## src/rtl/somador_pkg.sv

```systemverilog
// Shared constants and elaboration helpers for the pipelined adder/subtractor.
package somador_pkg;

    localparam logic OP_ADD = 1'b0;
    localparam logic OP_SUB = 1'b1;

    localparam int unsigned MAX_STAGES = 8;

    // Chunk width per stage; returns 0 for an illegal WIDTH/STAGES pair.
    function automatic int unsigned chunk_width(input int unsigned width,
                                                input int unsigned stages);
        if (stages == 0 || stages > MAX_STAGES || (width % stages) != 0)
            return 0;
        return width / stages;
    endfunction

endpackage

```

## src/rtl/somador_estagio.sv

```systemverilog
// One pipeline stage: adds its operand chunk plus the incoming carry and
// holds the partial result until the next stage can take it.
module somador_estagio #(
    parameter int unsigned WIDTH = 32,
    parameter int unsigned CHUNK = 16,
    parameter int unsigned IDX   = 0
) (
    input  logic             clock,
    input  logic             reset,
    input  logic             in_valid,
    output logic             ready_c,
    input  logic [WIDTH-1:0] in_a,
    input  logic [WIDTH-1:0] in_b,
    input  logic [WIDTH-1:0] in_res,
    input  logic             in_carry,
    input  logic             in_zero,
    output logic             out_valid,
    input  logic             out_ready,
    output logic [WIDTH-1:0] out_a,
    output logic [WIDTH-1:0] out_b,
    output logic [WIDTH-1:0] out_res,
    output logic             out_carry,
    output logic             out_zero,
    output logic             out_ovf
);

    localparam int unsigned LO   = IDX * CHUNK;
    localparam int unsigned SUMW = CHUNK + 1;

    logic [CHUNK:0]   sum_c;
    logic [WIDTH-1:0] res_c;
    logic             zero_c;
    logic             ovf_c;
    logic             load_c;

    // Chunk add; overflow is only meaningful once the MSB chunk is in place.
    always_comb begin
        sum_c  = {1'b0, in_a[LO +: CHUNK]} + {1'b0, in_b[LO +: CHUNK]} + SUMW'(in_carry);
        res_c  = in_res;
        res_c[LO +: CHUNK] = sum_c[CHUNK-1:0];
        zero_c = in_zero && (sum_c[CHUNK-1:0] == '0);
        ovf_c  = (in_a[WIDTH-1] == in_b[WIDTH-1]) && (res_c[WIDTH-1] != in_a[WIDTH-1]);
    end

    assign ready_c = !out_valid || out_ready;
    assign load_c  = in_valid && ready_c;

    always_ff @(posedge clock) begin
        if (reset) begin
            out_valid <= 1'b0;
            out_a     <= '0;
            out_b     <= '0;
            out_res   <= '0;
            out_carry <= 1'b0;
            out_zero  <= 1'b0;
            out_ovf   <= 1'b0;
        end else begin
            if (ready_c)
                out_valid <= in_valid;
            if (load_c) begin
                out_a     <= in_a;
                out_b     <= in_b;
                out_res   <= res_c;
                out_carry <= sum_c[CHUNK];
                out_zero  <= zero_c;
                out_ovf   <= ovf_c;
            end
        end
    end

endmodule

```

## src/rtl/somador_pipelinado.sv

```systemverilog
// Pipelined adder/subtractor: WIDTH split into STAGES chunks with the carry
// rippled stage to stage, valid/ready handshake with full backpressure.
module somador_pipelinado
    import somador_pkg::*;
#(
    parameter int unsigned WIDTH  = 32,
    parameter int unsigned STAGES = 2
) (
    input  logic             clock,
    input  logic             reset,
    input  logic             in_valid,
    output logic             in_ready,
    input  logic [WIDTH-1:0] entrada1,
    input  logic [WIDTH-1:0] entrada2,
    input  logic             op,
    output logic             out_valid,
    input  logic             out_ready,
    output logic [WIDTH-1:0] resultado,
    output logic             carry,
    output logic             overflow,
    output logic             zero,
    output logic             negative
);

    localparam int unsigned CHUNK = chunk_width(WIDTH, STAGES);

    if (CHUNK == 0) begin : g_bad_params
        $error("somador_pipelinado: WIDTH must be divisible by STAGES, STAGES in 1..8");
    end

    // Index k is the input side of stage k; index STAGES is the output register.
    logic [STAGES:0]  v_s;
    logic [STAGES:0]  rdy_s;
    logic [WIDTH-1:0] a_s   [0:STAGES];
    logic [WIDTH-1:0] b_s   [0:STAGES];
    logic [WIDTH-1:0] r_s   [0:STAGES];
    logic [STAGES:0]  c_s;
    logic [STAGES:0]  z_s;
    logic [STAGES-1:0] ovf_s;

    // Subtract as A + ~B + 1: the +1 enters as the stage-0 carry.
    assign v_s[0]         = in_valid;
    assign a_s[0]         = entrada1;
    assign b_s[0]         = (op == OP_SUB) ? ~entrada2 : entrada2;
    assign r_s[0]         = '0;
    assign c_s[0]         = (op == OP_SUB);
    assign z_s[0]         = 1'b1;
    assign rdy_s[STAGES]  = out_ready;

    for (genvar k = 0; k < STAGES; k++) begin : g_stage
        somador_estagio #(
            .WIDTH (WIDTH),
            .CHUNK (CHUNK),
            .IDX   (k)
        ) u_estagio (
            .clock     (clock),
            .reset     (reset),
            .in_valid  (v_s[k]),
            .ready_c   (rdy_s[k]),
            .in_a      (a_s[k]),
            .in_b      (b_s[k]),
            .in_res    (r_s[k]),
            .in_carry  (c_s[k]),
            .in_zero   (z_s[k]),
            .out_valid (v_s[k+1]),
            .out_ready (rdy_s[k+1]),
            .out_a     (a_s[k+1]),
            .out_b     (b_s[k+1]),
            .out_res   (r_s[k+1]),
            .out_carry (c_s[k+1]),
            .out_zero  (z_s[k+1]),
            .out_ovf   (ovf_s[k])
        );
    end

    assign in_ready  = rdy_s[0] && !reset;
    assign out_valid = v_s[STAGES];
    assign resultado = r_s[STAGES];
    assign carry     = c_s[STAGES];
    assign zero      = z_s[STAGES];
    assign negative  = r_s[STAGES][WIDTH-1];
    assign overflow  = ovf_s[STAGES-1];

    // Operand copies past the last stage and early-stage overflow bits are dead.
    logic unused_bits;
    assign unused_bits = ^{a_s[STAGES], b_s[STAGES], ovf_s};

endmodule

```

## config.mk

```make
export PLATFORM = asap7
export DESIGN_NAME = somador_pipelinado
export DESIGN_NICKNAME = d
export VERILOG_FILES = /design/src/rtl/somador_pkg.sv /design/src/rtl/somador_estagio.sv /design/src/rtl/somador_pipelinado.sv
export SDC_FILE = /design/constraint.sdc
export NUM_CORES = 1
export LEC_CHECK = 0
export BUFFER_PORTS_ARGS = -buffer_cell BUFx4_ASAP7_75t_R
export CAP_MARGIN = 20
export CORE_UTILIZATION = 57
export CORNER = BC
export CTS_CLUSTER_DIAMETER = 30
export DETAILED_ROUTE_END_ITERATION = 8
export PLACE_DENSITY = 0.79
export SLEW_MARGIN = 40
export SYNTH_ARGS = -nofsm -noshare
export SYNTH_HDL_FRONTEND = slang
export SYNTH_HIERARCHICAL = 1
export SYNTH_MINIMUM_KEEP_SIZE = 0
export SYNTH_SLANG_ARGS = --single-unit
export TNS_END_PERCENT = 100
```

## constraint.sdc

```tcl
# times in ps, capacitances in fF
create_clock -name clock -period 1133 [get_ports clock]
set_clock_uncertainty 5 [all_clocks]
set_input_delay 339.9 -clock clock [delete_from_list [all_inputs] [get_ports clock]]
set_output_delay 339.9 -clock clock [all_outputs]
set_load 5 [all_outputs]
```

==> results of run 1 <==
==> per-stage QoR <==
| step | utilization, % | total power, mW | std cells |
|---|---|---|---|
| final | 65.1 | 0.366 | 872 |
| after global routing | 65.1 | 0.375 | 872 |
| after CTS | 64.9 | 0.366 | 870 |
| after detailed placement | 63.4 | 0.277 | 854 |
| after global placement | 63.2 | 0.275 | 852 |
| after floorplan | - | 0.255 | 708 |
==> sequential cells by signal, indices dropped and copies added, names as in the netlist <==
register	count
g_stage.u_estagio/out_carry	2
g_stage.u_estagio/out_b	16
g_stage.u_estagio/out_valid	2
g_stage.u_estagio/out_res	48
g_stage.u_estagio/out_zero	2
g_stage.u_estagio/out_ovf	1
g_stage.u_estagio/out_a	16
==> power by group <==
group | internal (mW) | leakage (nW) | switching [mW]
Clock | 0.0517 | 2.04 | 0.0413
Combinational | 0.0764 | 55.9 | 0.0656
Sequential | 0.127 | 14.0 | 0.00303
==> final cells by class <==
class,instances,area [um^2]
Timing Repair Buffer,110,11.4
Inverter,112,4.91
Tie cell,1,0.0437
Sequential cell,87,25.4
Tap cell,92,2.68
Fill cell,822,54.1
Multi-Input combinational cell,454,54.1
Clock buffer,14,2.17
Clock inverter,2,0.175
==> critical path, cell delays in order <==
cell,delay [ps]
BUFx4_ASAP7_75t_R,16
OR2x2_ASAP7_75t_R,31
OR2x2_ASAP7_75t_R,31
AND2x2_ASAP7_75t_R,18
BUFx4_ASAP7_75t_R,21
==> how the worst max path moves through the flow <==
stage	startpoint	endpoint	slack, ps	cells past startpoint
finish	out_ready	in_ready	329	5
floorplan	out_ready	in_ready	331	6
CTS	out_ready	in_ready	329	5
global placement	out_ready	in_ready	330	5
global route	out_ready	in_ready	326	5
detailed placement	out_ready	in_ready	329	5
==> metal layers <==
layer / wire (um) / vias up
M7: 0 / -
M6: 0 / 0
M5: 64 / 0
M4: 142 / 58
M3: 717 / 309
M2: 655 / 3252
M1: - / 2475
==> results.yml, run 1 <==
floorplanning:
  die_w_um: 14.5
  die_h_um: 14.5
  fp.dieArea_um2: 210
  boundaryPins: 107
  placeableCoreArea_um2: 155
  row_count: 46
  start_util_pct: 57.5
critical_path:
  rrSetupSlack_ps: 800
  type_of_element_capturing_the_critical_path: "output pin"
  cp_data_required_time_ps: 788
  critical_path_fanouts_max: 17
  startpoint_type: "input pin"
  r2r-start: "g_stage[1].u_estagio/out_valid"
  rr_endpoint: "g_stage[0].u_estagio/out_zero"
  worst-r2r-cell-count: 9
  critical_path_class: "input pin to output pin"
  arrival_ps: 460
placed_design:
  dpl_cell_area_um2: 98.2
  detailedPlace.worstSlack_ps: 329
  place_congestion: 0.531
  post_dp_hpwl_um: 1280
  place.port_buffers: 106
finish:
  antenna_cells: 0
  flow.area_growth_from_synthesis_pct: 13.2
  mostFrequentLayoutCells: "BUFx4_ASAP7_75t_R (115), INVx1_ASAP7_75t_R (111), OA211x2_ASAP7_75t_R (92)"
  finalInstanceArea_um2: 101
  mostFrequentLayoutCell: "BUFx4_ASAP7_75t_R"
  drive_above_1_share_pct: 55.6
  nets: 848
grt:
  groute.layer.m4.usage_pct: 2.85
  grt_pass1_vias: 5710
  grt_pass1_wl_um: 2570
  gr-usage-all-layers_pct: 9.17
  pin_count_of_the_biggest_net_entering_global_routing: 58
  use_m3_pct: 16.9
  grt_use_m2_pct: 22.3
  grt_most_used_layer: "M2"
  global_route.overflow_total: 0
clocking:
  root_buffer: "BUFx4_ASAP7_75t_R"
  number_of_hold_repair_buffers_added_at_the_cts_stage: 0
  clock_sinks: 87
  worstSkewPairLatency_ps: 50
  post-cts-setup-buffer-count: 0
  post_cts_resize_count: 0
  clk_transition_reported_paths_ps: 19
  number_of_clock_buffers_inserted_by_tritoncts: 9
  cts_tree: "built"
  cts.path.max_buffers: 2
  cts-htree-levels: 3
timing:
  final-hold-violation-count: 0
  tns_ps: 0
  final_period_minus_worst_setup_slack_ps: 804
  final_cycle_share_pct: 71.0
  worst_pin_slew_ps: 180
  slew_headroom_pct: 43.9
  worst_path_setup_slack_after_routing_ps: 329
  rsz0062_at_grt: "no"
  report.final.setup_viol: 0
  fmax_mhz: 1240
  hold_ws_ps: 36.4
  final-max-slew-violation-count: 0
hold_path:
  hold_path_startpoint: "g_stage[0].u_estagio/out_res[7]"
  worst_hold_path.endpoint: "g_stage[0].u_estagio/out_res[7]"
  hold-path-cell-count: 1
  min_path_type: "register to register"
routing:
  firstDrtPassIters: 4
  vias_per_cell: 6.99
  post_detailed_routing_wire_length_um: 1580
  wire_per_inst_um: 1.81
  drtAntennaViolNets: 0
  via_count: 6094
  initialDrtViolationCount: 128
  drc: 0
flow_run:
  maxCapViolCount: 0
pwr:
  p_leak_nw: 71.9
  max-vdd-ir-drop_v: 0.00101
  power.density_nw_per_um2: 3620
logic_synthesis:
  post_synth_instance_area_um2: 89.1
  synth.yosys.warnings: 34
  syn_inst: 709
  syn_area_per_cell_um2: 0.126
status:
  run_status: "complete, no violations"
No activity file was read; power rests on OpenSTA's default activity.
==> inputs of run 2 (changes only) <==
--- a/config.mk
+++ b/config.mk
@@ -7,11 +7,11 @@
 export LEC_CHECK = 0
 export BUFFER_PORTS_ARGS = -buffer_cell BUFx4_ASAP7_75t_R
 export CAP_MARGIN = 20
-export CORE_UTILIZATION = 57
+export CORE_UTILIZATION = 56
 export CORNER = BC
 export CTS_CLUSTER_DIAMETER = 30
 export DETAILED_ROUTE_END_ITERATION = 8
-export PLACE_DENSITY = 0.79
+export PLACE_DENSITY = 0.8
 export SLEW_MARGIN = 40
 export SYNTH_ARGS = -nofsm -noshare
 export SYNTH_HDL_FRONTEND = slang
==> constraint.sdc (replaced) <==
# times in ps, capacitances in fF
create_clock -name clock -period 720 [get_ports clock]
set_clock_uncertainty 5 [all_clocks]
set_input_delay 216 -clock clock [delete_from_list [all_inputs] [get_ports clock]]
set_output_delay 216 -clock clock [all_outputs]
set_load 5 [all_outputs]
==> results.yml, run 2 (synthesized netlist as in run 1, its figures left out) <==
finish:
  antenna_cells: 0
  finalInstanceArea_um2: 101
  mostFrequentLayoutCells: "BUFx4_ASAP7_75t_R (115), INVx1_ASAP7_75t_R (111), OA211x2_ASAP7_75t_R (92)"
  layout_top_registers: "g_stage.u_estagio/out_res (48), g_stage.u_estagio/out_a (16), g_stage.u_estagio/out_b (16)"
  drive_above_1_share_pct: 55.5
  mostFrequentLayoutCell: "BUFx4_ASAP7_75t_R"
  nets: 844
  largest-register: "g_stage.u_estagio/out_res"
  largest_register_ffs: 48
  flow.area_growth_from_synthesis_pct: 12.8
  util_after_layout_pct: 64.3
  n_fill_cell: 777
critical_path:
  r2r-start: "g_stage[1].u_estagio/out_valid"
  critical_path_fanouts_max: 17
  critical_path.cell_chain: "BUFx4 > OR2x2 > OR2x2 > AND2x2 > BUFx4"
  startpoint_type: "input pin"
  slowest_delay_ps: 33
  arrival_ps: 340
  critical_path.startpoint: "out_ready"
  type_of_element_capturing_the_critical_path: "output pin"
  rrSetupSlack_ps: 392
  critPathBufInv: 2
  crit_path_top_delay_cell: "OR2x2_ASAP7_75t_R"
  cp_data_required_time_ps: 499
  worst-r2r-cell-count: 9
  crit_cells: 5
  critical-path-top-delay-family: "simple AND/OR/NAND/NOR gates"
  critical_path_class: "input pin to output pin"
placed_design:
  dpl_cell_area_um2: 97.9
  place.port_buffers: 106
  place_congestion: 0.530
  post_dp_hpwl_um: 1280
timing:
  final-hold-violation-count: 0
  worst_pin_slew_ps: 182
  final_period_minus_worst_setup_slack_ps: 561
  final_cycle_share_pct: 77.9
  final-max-slew-violation-count: 0
  tns_ps: 0
  fmax_mhz: 1780
  slew_headroom_pct: 43.1
  report.final.setup_viol: 0
  rsz0062_at_grt: "no"
floorplanning:
  fp.dieArea_um2: 214
  placeableCoreArea_um2: 156
  die_h_um: 14.6
  die_w_um: 14.6
  row_count: 46
  start_util_pct: 57.0
  boundaryPins: 107
clocking:
  number_of_clock_buffers_inserted_by_tritoncts: 9
  root_buffer: "BUFx4_ASAP7_75t_R"
  clk_transition_reported_paths_ps: 19
  worstSkewPairLatency_ps: 48
  cts_tree: "built"
  clock_sinks: 87
  cts-htree-levels: 3
  number_of_hold_repair_buffers_added_at_the_cts_stage: 0
  post_cts_resize_count: 0
  post-cts-setup-buffer-count: 0
  cts.path.max_buffers: 2
pwr:
  max-vdd-ir-drop_v: 0.00178
  power.density_nw_per_um2: 5810
  p_leak_nw: 71.7
routing:
  drtAntennaViolNets: 0
  initialDrtViolationCount: 153
  drt-m2-wl_um: 651
  post_detailed_routing_wire_length_um: 1590
  firstDrtPassIters: 4
  wire_per_inst_um: 1.83
  via_count: 6058
  amount_of_wire_on_m4_after_detailed_routing_um: 154
  top_layer: "M5"
  m3RoutedLength_um: 714
  vias_per_cell: 6.98
  drc: 0
grt:
  grt_pass1_vias: 5763
  global_route.overflow_total: 0
  grt_pass1_wl_um: 2620
  gr-usage-all-layers_pct: 9.31
  pin_count_of_the_biggest_net_entering_global_routing: 58
hold_path:
  hold_path_startpoint: "g_stage[0].u_estagio/out_res[7]"
  hold-path-cell-count: 1
  min_path_type: "register to register"
flow_run:
  maxCapViolCount: 0
status:
  run_status: "complete, no violations"
==> run 2: cell type report <==
class                           instances  area [um^2]  share of cell area [%]
Clock buffer                           15         2.45                    2.44
Tap cell                               92         2.68                    2.67
Sequential cell                        87         25.4                    25.2
Clock inverter                          1        0.102                   0.102
Tie cell                                1       0.0437                  0.0435
Timing Repair Buffer                  106         10.8                    10.8
Multi-Input combinational cell        454         54.2                    53.9
Inverter                              112         4.91                    4.89
==> run 2: layer usage <==
layer  vias up  global-route usage (%)
M1        2466                       -
M2        3210                    22.6
M3         325                    17.2
M4          57                    2.49
M5           0                    3.27
M6           0                       0
M7           -                       0
==> run 2: path summary, 6_finish.rpt <==
path / end
min reg2reg: g_stage[0].u_estagio/out_res[7]
min: g_stage[0].u_estagio/out_res[7]
max reg2reg: g_stage[0].u_estagio/out_zero
max: in_ready
==> run 2: where the power goes <==
| group | internal [mW] | switching [mW] | total [mW] |
|---|---|---|---|
| Combinational | 0.120 | 0.103 | 0.223 |
| Clock | 0.0915 | 0.0643 | 0.156 |
| Sequential | 0.201 | 0.00474 | 0.205 |
==> run 2: stage by stage <==
step           setup slack (ps)  std cells  total power, mW  hold WS, ps
2_1_floorplan               166        708            0.401         34.0
3_3_place_gp                165        852            0.432         35.4
3_5_place_dp                163        852            0.435         36.2
4_1_cts                     163        868            0.585         36.6
5_1_grt                     157        868            0.599         39.0
6_report                    159        868            0.584         36.3
